<file path="config.mk">
export PLATFORM = asap7
export DESIGN_NAME = key_event_fsm
export DESIGN_NICKNAME = d
export VERILOG_FILES = /design/src/rtl/key_event_fsm.sv
export SDC_FILE = /design/constraint.sdc
export NUM_CORES = 1
export LEC_CHECK = 0
export ABC_AREA = 1
export BUFFER_PORTS_ARGS = -buffer_cell BUFx2_ASAP7_75t_R
export CAP_MARGIN = 20
export CORE_UTILIZATION = 65
export CORNER = TC
export CTS_CLUSTER_SIZE = 24
export DETAILED_ROUTE_END_ITERATION = 10
export HOLD_SLACK_MARGIN = 2.0
export PLACE_DENSITY = 0.87
export SETUP_SLACK_MARGIN = 2.0
export SLEW_MARGIN = 20
export SYNTH_ARGS = -nofsm -noshare
export SYNTH_HDL_FRONTEND = slang
export SYNTH_SLANG_ARGS = --single-unit
</file>
<file path="constraint.sdc">
# times in ps, capacitances in fF
create_clock -name clk -period 650 [get_ports clk]
set_input_delay 65 -clock clk [delete_from_list [all_inputs] [get_ports clk]]
set_output_delay 65 -clock clk [all_outputs]
set_load 3 [all_outputs]
</file>
<file path="src/rtl/key_event_fsm.sv">
// key_event_fsm
// Classifies a debounced, active-low key into one-cycle gesture pulses:
// single click, double click, long press and auto-repeat while a long press
// is held. A running 8-bit count of every pulse emitted is also kept.
//
// Ports
//   clk       in   system clock
//   rst       in   synchronous, active-high reset
//   key_in    in   debounced key level, 0 = pressed
//   single_o  out  one-cycle pulse, single click
//   double_o  out  one-cycle pulse, double click
//   long_o    out  one-cycle pulse, long-press threshold reached
//   repeat_o  out  one-cycle pulse, periodic repeat while a long press is held
//   busy_o    out  high while a gesture is in progress
//   evt_cnt   out  running count of emitted pulses, wraps 255 -> 0
module key_event_fsm #(
  parameter int unsigned LONG_CYC   = 50_000_000,
  parameter int unsigned GAP_CYC    = 12_500_000,
  parameter int unsigned REPEAT_CYC = 10_000_000,
  parameter int unsigned CNT_W      = 26
) (
  input  logic       clk,
  input  logic       rst,
  input  logic       key_in,
  output logic       single_o,
  output logic       double_o,
  output logic       long_o,
  output logic       repeat_o,
  output logic       busy_o,
  output logic [7:0] evt_cnt
);

  localparam logic [2:0] ARM       = 3'd0;
  localparam logic [2:0] IDLE      = 3'd1;
  localparam logic [2:0] PRESS1    = 3'd2;
  localparam logic [2:0] WAIT2     = 3'd3;
  localparam logic [2:0] PRESS2    = 3'd4;
  localparam logic [2:0] LONG_HOLD = 3'd5;

  localparam logic [CNT_W-1:0] LONG_LAST = CNT_W'(LONG_CYC - 1);
  localparam logic [CNT_W-1:0] GAP_LAST  = CNT_W'(GAP_CYC - 1);
  localparam logic [CNT_W-1:0] REP_LAST  = CNT_W'(REPEAT_CYC - 1);

  logic             key_q;       // 1 = pressed
  logic [2:0]       state_q, state_d;
  logic [CNT_W-1:0] cnt_q, cnt_d;
  logic             single_q, single_d;
  logic             double_q, double_d;
  logic             long_q, long_d;
  logic             repeat_q, repeat_d;
  logic             busy_q, busy_d;
  logic [7:0]       evt_q, evt_d;

  always_comb begin
    state_d  = state_q;
    cnt_d    = cnt_q;
    single_d = 1'b0;
    double_d = 1'b0;
    long_d   = 1'b0;
    repeat_d = 1'b0;
    unique case (state_q)
      // Leaves ARM only once the key is seen released, so a key held through
      // reset cannot start a gesture.
      ARM: begin
        if (!key_q) begin
          state_d = IDLE;
          cnt_d   = '0;
        end
      end
      IDLE: begin
        if (key_q) begin
          state_d = PRESS1;
          cnt_d   = '0;
        end
      end
      PRESS1: begin
        if (!key_q) begin
          state_d = WAIT2;
          cnt_d   = '0;
        end else if (cnt_q == LONG_LAST) begin
          state_d = LONG_HOLD;
          cnt_d   = '0;
          long_d  = 1'b1;
        end else begin
          cnt_d = cnt_q + 1'b1;
        end
      end
      // Release after a long press is silent; otherwise repeat periodically.
      LONG_HOLD: begin
        if (!key_q) begin
          state_d = IDLE;
          cnt_d   = '0;
        end else if (cnt_q == REP_LAST) begin
          cnt_d    = '0;
          repeat_d = 1'b1;
        end else begin
          cnt_d = cnt_q + 1'b1;
        end
      end
      // A press landing on the timeout cycle still wins and becomes PRESS2.
      WAIT2: begin
        if (key_q) begin
          state_d = PRESS2;
          cnt_d   = '0;
        end else if (cnt_q == GAP_LAST) begin
          state_d  = IDLE;
          cnt_d    = '0;
          single_d = 1'b1;
        end else begin
          cnt_d = cnt_q + 1'b1;
        end
      end
      // Untimed: the second press may be held indefinitely.
      PRESS2: begin
        if (!key_q) begin
          state_d  = IDLE;
          cnt_d    = '0;
          double_d = 1'b1;
        end
      end
      default: begin
        state_d = ARM;
        cnt_d   = '0;
      end
    endcase
  end

  always_comb begin
    busy_d = (state_d == PRESS1) || (state_d == WAIT2) ||
             (state_d == PRESS2) || (state_d == LONG_HOLD);
    // Pulses are mutually exclusive, so a single increment covers any of them.
    evt_d  = evt_q + 8'(single_d | double_d | long_d | repeat_d);
  end

  always_ff @(posedge clk) begin
    if (rst) begin
      key_q    <= 1'b1;
      state_q  <= ARM;
      cnt_q    <= '0;
      single_q <= 1'b0;
      double_q <= 1'b0;
      long_q   <= 1'b0;
      repeat_q <= 1'b0;
      busy_q   <= 1'b0;
      evt_q    <= '0;
    end else begin
      key_q    <= ~key_in;
      state_q  <= state_d;
      cnt_q    <= cnt_d;
      single_q <= single_d;
      double_q <= double_d;
      long_q   <= long_d;
      repeat_q <= repeat_d;
      busy_q   <= busy_d;
      evt_q    <= evt_d;
    end
  end

  assign single_o = single_q;
  assign double_o = double_q;
  assign long_o   = long_q;
  assign repeat_o = repeat_q;
  assign busy_o   = busy_q;
  assign evt_cnt  = evt_q;

endmodule

</file>
<file path="asap7_excerpts/config.mk">
# Some lines of asap7/config.mk
# A value set with ?= is a default, which the design's own settings replace.
export DONT_USE_CELLS          = *x1p*_ASAP7* *xp*_ASAP7*
export DONT_USE_CELLS          += SDF* ICG*
export PLACE_DENSITY ?= 0.60
export MIN_ROUTING_LAYER       ?= M2
export MIN_CLK_ROUTING_LAYER   ?= M4
export MAX_ROUTING_LAYER       ?= M7
</file>
<file path="asap7_excerpts/tech.lef">
# Some lines of asap7/lef/asap7_tech_1x_201209.lef
LAYER M1
  TYPE ROUTING ;
  DIRECTION VERTICAL ;
  PITCH 0.036 ;
  WIDTH 0.018 ;
END M1
LAYER M2
  TYPE ROUTING ;
  DIRECTION HORIZONTAL ;
  WIDTH 0.018 ;
  PITCH 0.045 0.036 ;
END M2
LAYER M3
  TYPE ROUTING ;
  DIRECTION VERTICAL ;
  PITCH 0.036 ;
  WIDTH 0.018 ;
END M3
LAYER M4
  TYPE ROUTING ;
  DIRECTION HORIZONTAL ;
  PITCH 0.048 ;
  WIDTH 0.024 ;
END M4
LAYER M5
  TYPE ROUTING ;
  DIRECTION VERTICAL ;
  PITCH 0.048 ;
  WIDTH 0.024 ;
END M5
LAYER M6
  TYPE ROUTING ;
  DIRECTION HORIZONTAL ;
  PITCH 0.064 ;
  WIDTH 0.032 ;
END M6
LAYER M7
  TYPE ROUTING ;
  DIRECTION VERTICAL ;
  PITCH 0.064 ;
  WIDTH 0.032 ;
  TYPE ROUTING ;
  DIRECTION VERTICAL ;
END M7
# Some lines of asap7/lef/asap7sc7p5t_28_R_1x_220121a.lef
SITE asap7sc7p5t
  CLASS CORE ;
  SIZE 0.054 BY 0.270 ;
END asap7sc7p5t
</file>
<file path="asap7_excerpts/setRC.tcl">
# Some lines of asap7/setRC.tcl
# kohm/um and fF/um, for estimates until the routed wires are extracted.
set_layer_rc -layer M2 -resistance 4.62311E-02 -capacitance 1.84542E-01
set_layer_rc -layer M3 -resistance 3.63251E-02 -capacitance 1.53955E-01
set_layer_rc -layer M4 -resistance 2.03083E-02 -capacitance 1.89434E-01
set_layer_rc -layer M5 -resistance 1.93005E-02 -capacitance 1.71593E-01
set_layer_rc -layer M6 -resistance 1.18619E-02 -capacitance 1.76146E-01
set_layer_rc -layer M7 -resistance 1.25311E-02 -capacitance 1.47030E-01
set_wire_rc -signal -resistance 3.23151E-02 -capacitance 1.73323E-01
set_wire_rc -clock -resistance 5.13971E-02 -capacitance 1.44549E-01
</file>
<file path="asap7_excerpts/cells.lib">
/* Excerpt of the cell library that the flow read, with its values unchanged. Cells: for some kinds
   of gate, the type with the most total area after synthesis of the first run. It also covers part
   of the worst setup path after synthesis of the first run. Some of that path's arcs have their
   delay table, in full. Further tables are examples, with their first few index points only. Units
   and nominal conditions, the same in each file, are given once. Other cells, attributes and tables
   are omitted. */
/* asap7/lib/NLDM/asap7sc7p5t_INVBUF_RVT_TT_nldm_220122.lib.gz */
library (asap7sc7p5t_INVBUF_RVT_TT_nldm_211120) {
  delay_model : table_lookup;
  capacitive_load_unit (1,ff);
  leakage_power_unit : "1pW";
  time_unit : "1ps";
  voltage_unit : "1V";
  input_threshold_pct_fall : 50;
  input_threshold_pct_rise : 50;
  nom_temperature : 25;
  nom_voltage : 0.7;
  output_threshold_pct_fall : 50;
  output_threshold_pct_rise : 50;
  slew_lower_threshold_pct_fall : 10;
  slew_lower_threshold_pct_rise : 10;
  slew_upper_threshold_pct_fall : 90;
  slew_upper_threshold_pct_rise : 90;
  operating_conditions (PVT_0P7V_25C) {
    process : 1;
    temperature : 25;
    voltage : 0.7;
  }
  lu_table_template (delay_template_7x7_x1) {
    variable_1 : input_net_transition;
    variable_2 : total_output_net_capacitance;
  }
  cell (INVx1_ASAP7_75t_R) {
    area : 0.04374;
    leakage_power () {
      value : 51.1588;
    }
    pin (Y) {
      direction : output;
      function : "!A";
      max_capacitance : 46.08;
    }
    pin (A) {
      direction : input;
      capacitance : 0.619928;
    }
  }
  cell (INVx4_ASAP7_75t_R) {
    area : 0.08748;
    pin (Y) {
      direction : output;
      function : "!A";
      max_capacitance : 184.32;
      timing () {
        related_pin : "A";
        timing_sense : negative_unate;
        timing_type : combinational;
        cell_fall (delay_template_7x7_x1) {
          index_1 ("5, 10, 20, 40, 80, 160, 320");
          index_2 ("2.88, 5.76, 11.52, 23.04, 46.08, 92.16, 184.32");
          values ( \
            "5.77387, 8.1719, 12.8876, 22.3056, 41.0858, 78.6737, 153.832", \
            "7.3937, 9.92727, 14.6436, 24.0479, 42.7903, 80.4096, 155.504", \
            "9.68742, 13.0611, 18.2537, 27.7135, 46.4989, 84.037, 159.265", \
            "12.6876, 17.405, 24.3913, 34.9901, 53.5655, 91.2315, 166.59", \
            "16.5167, 23.0462, 32.7445, 46.9008, 68.0923, 105.41, 180.271", \
            "21.3209, 30.2569, 43.6063, 62.9161, 92.1205, 134.655, 209.699", \
            "26.8802, 39.1896, 57.7266, 84.6504, 124.323, 182.389, 268.219" \
          );
        }
      }
    }
    pin (A) {
      direction : input;
      capacitance : 2.33645;
    }
  }
}
/* asap7/lib/NLDM/asap7sc7p5t_SEQ_RVT_TT_nldm_220123.lib */
library (asap7sc7p5t_SEQ_RVT_TT_nldm_220123) {
  lu_table_template (delay_template_7x7) {
    variable_1 : input_net_transition;
    variable_2 : total_output_net_capacitance;
  }
  power_lut_template (passive_power_template_7x1) {
    variable_1 : input_transition_time;
  }
  cell (DFFHQNx1_ASAP7_75t_R) {
    area : 0.2916;
    leakage_power () {
      value : 229.737;
    }
    pin (QN) {
      direction : output;
      function : "IQN";
      max_capacitance : 46.08;
      timing () {
        related_pin : "CLK";
        timing_sense : non_unate;
        timing_type : rising_edge;
        cell_rise (delay_template_7x7) {
          index_1 ("5, 10, 20, 40, 80, 160, 320");
          index_2 ("0.72, 1.44, 2.88, 5.76, 11.52, 23.04, 46.08");
          values ( \
            "46.8856, 51.7585, 59.6949, 73.0025, 96.6372, 142.289, 233.065", \
            "48.6113, 53.4897, 61.4278, 74.7336, 98.3684, 144.016, 234.801", \
            "51.8696, 56.7494, 64.6866, 77.9935, 101.628, 147.28, 238.056", \
            "57.2704, 62.1524, 70.0953, 83.3979, 107.046, 152.682, 243.462", \
            "64.7174, 69.5804, 77.5282, 90.8352, 114.478, 160.117, 250.894", \
            "74.8327, 79.7006, 87.6505, 100.964, 124.6, 170.263, 261.046", \
            "88.0252, 92.9301, 100.866, 114.184, 137.832, 183.475, 274.383" \
          );
        }
      }
    }
    pin (CLK) {
      direction : input;
      capacitance : 0.474736;
      internal_power () {
        when : "(!D * !QN)";
        fall_power (passive_power_template_7x1) {
          index_1 ("5, 10, 20");
          values ( \
            "0.573837, 0.570405, 0.564506" \
          );
        }
      }
    }
    pin (D) {
      direction : input;
      capacitance : 0.558822;
    }
    ff (IQN,IQNN) {
      clocked_on : "CLK";
      next_state : "!D";
    }
  }
}
/* asap7/lib/NLDM/asap7sc7p5t_SIMPLE_RVT_TT_nldm_211120.lib.gz */
library (asap7sc7p5t_SIMPLE_RVT_TT_nldm_211120) {
  lu_table_template (delay_template_7x7_x1) {
    variable_1 : input_net_transition;
    variable_2 : total_output_net_capacitance;
  }
  cell (AND2x2_ASAP7_75t_R) {
    area : 0.08748;
    leakage_power () {
      value : 149.786;
    }
    pin (Y) {
      direction : output;
      function : "(A * B)";
      max_capacitance : 92.16;
    }
    pin (A) {
      direction : input;
      capacitance : 0.483326;
    }
    pin (B) {
      direction : input;
      capacitance : 0.526322;
    }
  }
  cell (NAND2x1_ASAP7_75t_R) {
    area : 0.08748;
    leakage_power () {
      value : 91.2355;
    }
    pin (Y) {
      direction : output;
      function : "(!A) + (!B)";
      max_capacitance : 46.08;
    }
    pin (A) {
      direction : input;
      capacitance : 0.990183;
    }
    pin (B) {
      direction : input;
      capacitance : 0.990331;
    }
  }
  cell (NOR2x1_ASAP7_75t_R) {
    area : 0.08748;
    leakage_power () {
      value : 82.0628;
    }
    pin (Y) {
      direction : output;
      function : "(!A * !B)";
      max_capacitance : 46.08;
    }
    pin (A) {
      direction : input;
      capacitance : 1.00136;
    }
    pin (B) {
      direction : input;
      capacitance : 1.01718;
    }
  }
  cell (NOR2x2_ASAP7_75t_R) {
    area : 0.1458;
    pin (Y) {
      direction : output;
      function : "(!A * !B)";
      max_capacitance : 92.16;
      timing () {
        related_pin : "B";
        timing_sense : negative_unate;
        timing_type : combinational;
        cell_rise (delay_template_7x7_x1) {
          index_1 ("5, 10, 20, 40, 80, 160, 320");
          index_2 ("1.44, 2.88, 5.76, 11.52, 23.04, 46.08, 92.16");
          values ( \
            "8.34589, 11.2507, 17.0118, 28.2723, 50.7796, 95.738, 185.601", \
            "9.89096, 12.8734, 18.6496, 29.9308, 52.5435, 97.4514, 187.264", \
            "12.4282, 16.01, 21.7877, 33.1574, 55.6265, 100.49, 190.381", \
            "15.8227, 20.4957, 27.949, 39.6375, 62.1807, 107.256, 196.874", \
            "20.1114, 26.5314, 36.6688, 52.0416, 75.9927, 120.925, 210.315", \
            "25.5267, 34.1195, 47.5992, 68.4126, 100.217, 147.987, 238.288", \
            "32.1251, 43.3743, 61.5303, 89.5269, 132.023, 196.224, 293.337" \
          );
        }
      }
    }
    pin (A) {
      direction : input;
      capacitance : 1.93079;
    }
    pin (B) {
      direction : input;
      capacitance : 2.05083;
    }
  }
}
</file>
### Cells and area after synthesis of the first run, for the excerpt's cell types

Instances and area:

| cell | number | area of all instances (um^2) |
|---|---|---|
| DFFHQNx1 | 43 | 12.539 |
| NOR2x1 | 53 | 4.636 |
| NAND2x1 | 46 | 4.024 |
| INVx1 | 47 | 2.056 |
| AND2x2 | 22 | 1.925 |
| NOR2x2 | 10 | 1.458 |
| INVx4 | 2 | 0.175 |
| other types (28) | 113 | 13.909 |
| total | 336 | 40.722 |

### Cell delays on the worst setup path before layout of the first run

OpenSTA, ideal clock, no wires.

| start of the path | value |
|---|---|
| path kind | reg-to-reg |
| launch clock arrival | 0.0 ps |

Arc by arc:

| cell | pins | edges | slew at the input (ps) | load (fF) | cell delay (ps) | output arrival (ps) |
|---|---|---|---|---|---|---|
| DFFHQNx1 | CLK->QN | rise->rise | 0.0 | 5.80 | 71.4 | 71.4 |
| INVx3 | A->Y | rise->fall | 61.1 | 3.04 | 17.3 | 88.7 |
| NAND2x2 | B->Y | fall->rise | 19.6 | 2.05 | 14.8 | 103.5 |
| NOR2x2 | B->Y | rise->fall | 17.0 | 2.84 | 13.9 | 117.4 |
| NAND2x2 | A->Y | fall->rise | 18.6 | 2.05 | 16.4 | 133.8 |
| NOR2x2 | B->Y | rise->fall | 17.8 | 1.84 | 12.0 | 145.9 |
| AO21x1 | A1->Y | fall->fall | 15.5 | 1.07 | 24.4 | 170.3 |
| AND2x2 | B->Y | fall->fall | 12.2 | 0.96 | 20.5 | 190.8 |
| AOI21x1 | A2->Y | fall->rise | 8.5 | 9.98 | 47.2 | 238.0 |
| INVx4 | A->Y | rise->fall | 92.8 | 7.24 | 26.8 | 264.8 |
| AO21x2 | B->Y | fall->fall | 31.2 | 2.04 | 33.4 | 298.2 |
| NOR2x2 | B->Y | fall->rise | 13.6 | 0.56 | 8.9 | 307.1 |

| end of the path | value |
|---|---|
| arrival | 307.1 ps |
| data required time | 631.2 ps |
| path slack | 324.2 ps |

==> results.yml, run 1 <==
run_status:
  status: "finished clean"
synthesis:
  netlist_instances: 336
  synth_ff_type: "DFFHQNx1"
  synth_seq_cells: 43
  syn_area_per_cell_um2: 0.121
  synth.yosys.seq_area_share: 0.308
  async_reset_ff_frac: 0
  syn-num-nets: 339
  synth_cell_type_count: 35
  yosysWarnings: 1
  syn-cell-area_um2: 40.7
detailed_routing:
  drt-total-wl_um: 599
  route.detailed.drc: 0
  routedWlPerCell_um: 1.46
  antenna_left: 0
  routed-wl-m3_um: 317
  via_per_inst: 6.18
  drtPass1Iterations: 3
  m4_length_um: 41
  wl_m2_um: 228
  drtIter0Drc: 31
  via_count: 2540
job:
  cap_violations: 0
worst_setup_path:
  cp-end-kind: "flop"
  timing.rr.start: "cnt_q[21]"
  slowest_stage: "DFFHQNx1"
  crit_buf_inv: 1
  critPathRequiredTime_ps: 696
  cpPeakStageDelay_ps: 83
  crit_start: "cnt_q[21]"
  path_class: "flop to flop"
  path_cells: "NOR2x1, NAND2x1, NOR3x1, NAND2x2, AOI22x1, AOI21x1, BUFx6f, AND2x2, OA21x2"
  arrival_ps: 410
  critPathLaunchType: "flop"
  crit_path_max_fanout: 11
  critPathTopFamily: "simple AND/OR/NAND/NOR gates"
place:
  place.gp.congestion: 0.530
  port_buffers: 15
  dp_hpwl_um: 499
sta:
  clock-skew-final_ps: 5.80
  hold_viol_final: 0
  rsz0062_at_grt: "no"
  fin_crit_ps: 364
  slew_viol_final: 0
  worst_slew_pin_slew_ps: 111
  post-route-period-util: 0.560
  fin_setup_tns_ps: 0
  setup_viol: 0
  max_freq_mhz: 2750
  maxSlewHeadroom: 0.652
final_layout:
  nNetsFinal: 357
  synthToLayoutAreaGrowth_pct: 6.87
  drive_gt1_frac: 0.272
  num_antenna_cells: 0
  final_common_cell: "NOR2x1"
  layout_common_cells: "NOR2x1 (53), INVx1 (47), NAND2x1 (46), DFFHQNx1 (43), AND2x2 (22)"
  n_fill_cell: 328
clocking:
  insertion_delay_ps: 54
  cts_root_buf: "BUFx2"
  cts_resized: 0
  cts_setup_buffers: 0
  holdBufCountCts: 0
  cts_tree: "done"
  cts_buffers: 5
  cts_sinks: 43
  htreeDepth: 2
  clock_path_buffers: 2
  clk_pin_slew_ps: 37
power:
  leakagePower_nw: 37.9
  totalPowerFinal_mw: 0.122
  vdd_drop_max_mv: 0.716
  pwr_density_cell_nw_per_um2: 2810
worst_hold_path:
  hp-start: "key_in"
  hp-class: "input port to flop"
floorplanning:
  fp.coreArea_um2: 61.7
  die_x_um: 9.92
  die_h_um: 9.92
  ios: 16
  initial_core_util: 0.660
  fp-row-count: 29
  dieArea_um2: 98.3
global_routing:
  grt.overflow.total: 0
  grt_pass1_vias: 2396
  grt_first_pass_wirelength_um: 1030
  grt_usage: 0.0789
  grt_max_degree: 12
[registers in the layout (all words and copies together), names as in the netlist]
| register | count |
|---|---|
| key_q | 1 |
| double_o | 1 |
| single_o | 1 |
| busy_o | 1 |
| evt_cnt | 8 |
| repeat_o | 1 |
| state_q | 3 |
| long_o | 1 |
| cnt_q | 26 |
[kinds of logic after synthesis]
logic type	share of synthesized area
buffers and inverters	0.0809
and+or+nand+nor	0.488
AOI/OAI and AO/OA	0.111
xor gates and xnor gates	0.0118
DFF	0.308
[stage by stage]
step           instance area, µm²  std cells  setup WS (ps)  hold WS, ps   util
2_1_floorplan                40.7        336            324         61.1      -
3_3_place_gp                 42.9        404            256         66.9  0.696
3_5_place_dp                 43.1        405            293         68.9  0.698
4_1_cts                      43.5        411            290         14.2  0.705
5_1_grt                      43.5        411            277         12.2  0.705
6_report                     43.5        411            286         15.6  0.705
[worst paths after layout]
| kind | cells past startpoint | end | slack, ps |
|---|---|---|---|
| worst max-delay path | 9 | cnt_q[23] | 286 |
| worst min-delay path | 2 | key_q | 16 |
| worst max register to register | 9 | cnt_q[23] | 286 |
| worst min register to register | 1 | cnt_q[6] | 68 |
[metal layers]
| layer | track usage | part of all wire | vias up |
|---|---|---|---|
| M1 | - | - | 1072 |
| M2 | 0.169 | 0.38 | 1366 |
| M3 | 0.171 | 0.53 | 88 |
| M4 | 0.0203 | 0.068 | 14 |
| M5 | 0.0207 | 0.020 | 0 |
| M6 | 0 | 0 | 0 |
| M7 | 0 | 0 | - |
[synthesized netlist by cell type (6+ instances only)]
| cell | number | area (µm²) |
|---|---|---|
| NAND2x1 | 46 | 4.02 |
| AO21x1 | 8 | 0.700 |
| INVx1 | 47 | 2.06 |
| AND3x4 | 7 | 1.43 |
| NOR3x1 | 8 | 1.28 |
| AOI21x1 | 10 | 1.17 |
| OAI21x1 | 11 | 1.28 |
| AND2x2 | 22 | 1.92 |
| DFFHQNx1 | 43 | 12.5 |
| NOR2x1 | 53 | 4.64 |
| NOR2x2 | 10 | 1.46 |
| NAND2x2 | 9 | 1.31 |
| INVx2 | 6 | 0.350 |
| AND3x1 | 13 | 1.14 |
| NAND3x1 | 8 | 1.28 |
[layout make-up]
type                       count  area (µm²)  share of cell area
tap                           58        1.69              0.0389
timing repair buffer          16        1.24              0.0285
clock buffer                   6       0.437              0.0101
inverter                      57        2.73              0.0626
sequential                    43        12.5               0.288
multi-input combinational    231        24.9               0.572
[power breakdown]
part	internal (mW)	switching [mW]
Combinational	0.00414	0.00614
Sequential	0.0786	0.00112
Clock	0.00944	0.0229
Power figures use the tool's default switching activity.
==> run 2: changes to the inputs <==
--- a/config.mk
+++ b/config.mk
@@ -8,12 +8,12 @@
 export ABC_AREA = 1
 export BUFFER_PORTS_ARGS = -buffer_cell BUFx2_ASAP7_75t_R
 export CAP_MARGIN = 20
-export CORE_UTILIZATION = 65
+export CORE_UTILIZATION = 55
 export CORNER = TC
 export CTS_CLUSTER_SIZE = 24
 export DETAILED_ROUTE_END_ITERATION = 10
 export HOLD_SLACK_MARGIN = 2.0
-export PLACE_DENSITY = 0.87
+export PLACE_DENSITY = 0.79
 export SETUP_SLACK_MARGIN = 2.0
 export SLEW_MARGIN = 20
 export SYNTH_ARGS = -nofsm -noshare
==> constraint.sdc (replaced) <==
# times in ps, capacitances in fF
create_clock -name clk -period 300 [get_ports clk]
set_input_delay 30 -clock clk [delete_from_list [all_inputs] [get_ports clk]]
set_output_delay 30 -clock clk [all_outputs]
set_load 3 [all_outputs]
==> run 2 against run 1 <==
Compared with the run above:
- the run now ends with negative setup slack unresolved
- non-clock buffer count grew 71
- combinational power grew to 3.1 times the previous value
- sequential power grew 120%
- highest routed layer unchanged
==> results.yml, run 2 (same netlist as run 1, synthesis figures left out) <==
run_status:
  status: "finished, violations left"
  failed_checks: "negative setup slack"
clocking:
  cts_root_buf: "BUFx2"
  clock_path_buffers: 2
  insertion_delay_ps: 55
  cts_buffers: 5
  clk_pin_slew_ps: 38
  htreeDepth: 2
  cts_tree: "done"
  cts_sinks: 43
sta:
  post-route-period-util: 1.03
  setup_viol: 18
  fin_crit_ps: 310
  clock-skew-final_ps: 5.53
  rsz0062_at_grt: "yes"
  max_freq_mhz: 3230
  fin_setup_tns_ps: -36.8
  hold_viol_final: 0
  slew_viol_final: 0
  fin_ws_ps: -9.88
  maxSlewHeadroom: 0.821
  worst_slew_pin_slew_ps: 57.2
worst_setup_path:
  crit_path_max_fanout: 8
  cp-end-kind: "flop"
  critPathRequiredTime_ps: 347
  arrival_ps: 357
  path_class: "flop to flop"
  critPathLaunchType: "flop"
global_routing:
  grt_usage: 0.0764
  grt_pass1_vias: 2715
  grt.overflow.total: 0
  grt_first_pass_wirelength_um: 1130
  grt_max_degree: 13
power:
  pwr_density_cell_nw_per_um2: 5720
  swShare: 0.243
  p_int_mw: 0.223
  p_clk_frac: 0.308
  power_frac_seq: 0.583
  leakagePower_nw: 53.7
  switchingPower_mw: 0.0714
  combPwrFrac: 0.108
  vdd_drop_max_mv: 1.83
detailed_routing:
  drtIter0Drc: 24
  antenna_left: 0
  via_per_inst: 5.75
  drt-total-wl_um: 700
  routedWlPerCell_um: 1.43
  via_count: 2808
  drtPass1Iterations: 3
  route.detailed.drc: 0
floorplanning:
  fp-row-count: 31
  die_x_um: 10.6
  dieArea_um2: 112
  fp.coreArea_um2: 71.4
  ios: 16
  die_h_um: 10.6
  initial_core_util: 0.570
final_layout:
  nNetsFinal: 428
  layout.cells.non_filler: 488
  n_fill_cell: 345
  num_antenna_cells: 0
  fin_util: 0.719
  regMostFlops: "cnt_q"
  largest_reg_flops: 26
  finalInstanceArea_um2: 51.4
  layout_common_cells: "BUFx3 (62), NOR2x1 (48), INVx1 (44), NAND2x1 (44), DFFHQNx1 (42)"
  drive_gt1_frac: 0.427
  final_common_cell: "BUFx3"
  synthToLayoutAreaGrowth_pct: 26.2
place:
  port_buffers: 15
  dp.cells: 460
  place.gp.congestion: 0.551
  place_area_um2: 47.9
  dp_hpwl_um: 553
  detailedPlace.worstSlack_ps: -9.66
worst_hold_path:
  hp-class: "input port to flop"
job:
  cap_violations: 0
run 2: cell types whose count changed in the layout (fill, tap and decap cells not counted), sizes merged:
cell	change
BUF	+73
run 2: worst paths after layout:
path	start	endpoint	slack, ps	cells after the start
hold / removal	key_in	key_q	9	4
setup / recovery	cnt_q[21]	cnt_q[23]	-10	11
setup reg to reg	cnt_q[21]	cnt_q[23]	-10	11
hold reg to reg	cnt_q[6]	cnt_q[6]	67	1
run 2: per-stage QoR:
| step | total power, mW | hold WS [ps] |
|---|---|---|
| floorplan | 0.201 | 26.1 |
| global placement | 0.207 | 42.5 |
| detailed placement | 0.207 | 43.4 |
| CTS | 0.293 | 8.09 |
| global route | 0.301 | 5.95 |
| finish | 0.294 | 8.93 |
run 2: layer usage:
layer | GRT usage | part of all wire | wire length (µm)
M3 | 0.175 | 0.55 | 387
M4 | 0.0185 | 0.060 | 42
M7 | 0 | 0 | 0
M2 | 0.157 | 0.37 | 261
M6 | 0 | 0 | 0
M5 | 0.0151 | 0.013 | 9
run 2: layout make-up:
type | count | area (µm²) | share of cell area
Inverter | 57 | 2.77 | 0.0539
Clock buffer | 8 | 0.714 | 0.0139
Tap cell | 62 | 1.81 | 0.0352
Multi-Input combinational cell | 231 | 25.9 | 0.503
Sequential cell | 43 | 12.6 | 0.244
Timing Repair Buffer | 87 | 7.68 | 0.150
run 2: critical path, cell delays in order (launching register included):
cell	delay (ps)
DFFHQNx1	79
INVx4	16
NAND2x2	12
NOR2x1	16
NAND2x2	17
NOR2x2	11
AO21x1	25
AND2x2	22
AOI21x1	29
BUFx6f	32
AND2x4	20
OA21x2	20
run 2: timing repair:
| action | in CTS | in global routing |
|---|---|---|
| pin swaps | 7 | 24 |
| gates resized for setup | 7 | 15 |
| setup buffers | 6 | 10 |
| endpoints found under the setup margin | 14 | 33 |
| hold endpoints to repair | 4 | 0 |
| hold buffers | 4 | 0 |
run 2: power groups by stage:
stage                     Sequential [mW]  Combinational (mW)  Clock [mW]
after CTS                           0.172              0.0297      0.0920
after detailed placement            0.179              0.0277           0
final                               0.172              0.0318      0.0907
after global placement              0.179              0.0274           0
after floorplan                     0.180              0.0211           0
after global routing                0.172              0.0331      0.0962
==> run 3: changes to the inputs <==
--- a/config.mk
+++ b/config.mk
@@ -8,12 +8,13 @@
 export ABC_AREA = 1
 export BUFFER_PORTS_ARGS = -buffer_cell BUFx2_ASAP7_75t_R
 export CAP_MARGIN = 20
-export CORE_UTILIZATION = 55
+export CORE_MARGIN = 1.2
+export CORE_UTILIZATION = 25
 export CORNER = TC
 export CTS_CLUSTER_SIZE = 24
 export DETAILED_ROUTE_END_ITERATION = 10
 export HOLD_SLACK_MARGIN = 2.0
-export PLACE_DENSITY = 0.79
+export PLACE_DENSITY = 0.44
 export SETUP_SLACK_MARGIN = 2.0
 export SLEW_MARGIN = 20
 export SYNTH_ARGS = -nofsm -noshare
==> run 3 against run 2 <==
Compared with the run above:
- the run still ends with negative setup slack unresolved
- highest routed layer unchanged
- combinational power grew 5%
- die area rose by 100%
- largest cell class unchanged
- final cell count increased by 9.0%
- power grew 4.7%
- cell area is 3.3% higher
- sequential cell count stayed put
==> results.yml, run 3 (same netlist as run 1, synthesis figures left out) <==
run_status:
  status: "finished, violations left"
  failed_checks: "negative setup slack"
worst_hold_path:
  hold_depth: 4
  hp-class: "input port to flop"
  hold_path_end: "key_q"
  hp-start: "key_in"
place:
  dp.cells: 508
  place_area_um2: 50.4
  port_buffers: 15
  dp_hpwl_um: 630
  detailedPlace.worstSlack_ps: -11.4
  place.gp.congestion: 0.524
final_layout:
  largest_reg_flops: 26
  num_antenna_cells: 0
  synthToLayoutAreaGrowth_pct: 30.3
  layout.cells.non_filler: 532
  nNetsFinal: 442
  final_common_cell: "BUFx3"
  drive_gt1_frac: 0.432
  layout_common_cells: "BUFx3 (75), NOR2x1 (50), INVx1 (47), NAND2x1 (45), DFFHQNx1 (42)"
  finalInstanceArea_um2: 53.1
  fin_util: 0.337
  regMostFlops: "cnt_q"
sta:
  clock-skew-final_ps: 3.61
  slew_viol_final: 0
  rsz0062_at_grt: "yes"
  fin_ws_ps: -1.86
  worst_slew_pin_slew_ps: 58.2
  max_freq_mhz: 3310
  post-route-period-util: 1.01
  setup_viol: 1
  maxSlewHeadroom: 0.818
  hold_viol_final: 0
  fin_crit_ps: 302
global_routing:
  grt_max_degree: 13
  grt_first_pass_wirelength_um: 1270
  grt_pass1_vias: 2744
  grt_usage: 0.0438
  grt.overflow.total: 0
worst_setup_path:
  critPathRequiredTime_ps: 347
  crit_path_max_fanout: 7
  critPathTopFamily: "simple AND/OR/NAND/NOR gates"
  cpPeakStageDelay_ps: 68
  cp-end-kind: "flop"
  path_class: "flop to flop"
  path_cells: "NAND2x2, NOR2x2, NAND2x2, NOR2x2, AO21x1, AND2x2, AOI21x1, BUFx6f, AND2x4, OA21x2"
  timing.rr.start: "cnt_q[8]"
  slowest_stage: "DFFHQNx1"
  worst_r2r_path_depth: 10
  worst_r2r_endpoint: "cnt_q[23]"
  arrival_ps: 349
  ff2ff_setup_slack_ps: -2
  crit_buf_inv: 1
  critPathLaunchType: "flop"
clocking:
  cts_buffers: 5
  htreeDepth: 2
  cts_sinks: 43
  cts_tree: "done"
  insertion_delay_ps: 59
  clk_pin_slew_ps: 26
  clock_path_buffers: 2
  cts_root_buf: "BUFx4"
job:
  cap_violations: 0
power:
  pwr_density_cell_nw_per_um2: 5800
  leakagePower_nw: 55.7
  vdd_drop_max_mv: 1.84
floorplanning:
  fp.coreArea_um2: 158
  die_x_um: 15.2
  dieArea_um2: 230
  fp-row-count: 46
  ios: 16
  die_h_um: 15.2
  initial_core_util: 0.258
detailed_routing:
  drtIter0Drc: 21
  routedWlPerCell_um: 1.43
  drtPass1Iterations: 4
  via_count: 2761
  route.detailed.drc: 0
  antenna_left: 0
  via_per_inst: 5.19
  drt-total-wl_um: 759
run 3: cell count changes in the layout (fill, tap and decap cells not counted), moves of 2 or more:
cell / change
NOR2x2: -2
BUFx4f: +2
BUFx3: +13
BUFx2: -5
NOR2x1: +2
INVx1: +3
INVx2: -3
AND2x2: +3
BUFx4: +5
AND2x4: -3
run 3: how the worst max path moves through the flow:
stage               from         to  slack, ps  depth (start not counted)
6_report        cnt_q[8]  cnt_q[23]         -2                         10
5_1_grt        cnt_q[21]  cnt_q[23]        -14                         11
4_1_cts         cnt_q[6]  cnt_q[23]         -6                         10
3_5_place_dp    cnt_q[8]  cnt_q[23]        -11                         10
3_3_place_gp    cnt_q[8]  cnt_q[23]        -10                         10
2_1_floorplan  cnt_q[21]  cnt_q[16]        -25                         11
run 3: routing by layer:
metal	GRT usage	part of all wire	vias to the layer above	wire length, µm
M1	-	-	1243	-
M2	0.102	0.46	1455	352
M3	0.0848	0.47	54	359
M4	0.0141	0.045	9	34
M5	0.0122	0.016	0	12
M6	0	0	0	0
M7	0	0	-	0
run 3: per-stage QoR:
| step | hold WS [ps] | TNS [ps] | total power [mW] |
|---|---|---|---|
| 2_1_floorplan | 26.1 | -322 | 0.201 |
| 4_1_cts | 6.81 | -6.92 | 0.312 |
| 6_report | 7.73 | -1.86 | 0.308 |
| 5_1_grt | 4.06 | -203 | 0.319 |
| 3_3_place_gp | 42.7 | -36.5 | 0.210 |
| 3_5_place_dp | 42.7 | -63.2 | 0.210 |
run 3: worst register-to-register path, stage delays in order (launching register included):
cell and delay, ps:
DFFHQNx1 68, NAND2x2 28, NOR2x2 19, NAND2x2 17, NOR2x2 12, AO21x1 25, AND2x2 22, AOI21x1 29
BUFx6f 33, AND2x4 20, OA21x2 20
run 3: cell type report:
cell class	count	area, µm²
multi-input cells	231	25.4
fillers	801	105
well taps	92	2.68
clock buffers	8	0.816
inverters	57	2.73
repair buffers	101	8.89
flip-flops and latches	43	12.6
run 3: repair_timing:
item / CTS / global route
gates resized for setup: 5 / 3
setup endpoints to repair: 26 / 34
setup buffers: 7 / 4
hold endpoints to repair: 3 / 0
hold buffers: 5 / 0
pin swaps: 17 / 13
run 3: report_power, final:
part	internal, mW	switching (mW)	leakage, nW
Sequential	0.171	0.00131	9.48
Clock	0.0457	0.0570	0.938
Combinational	0.0161	0.0172	45.3
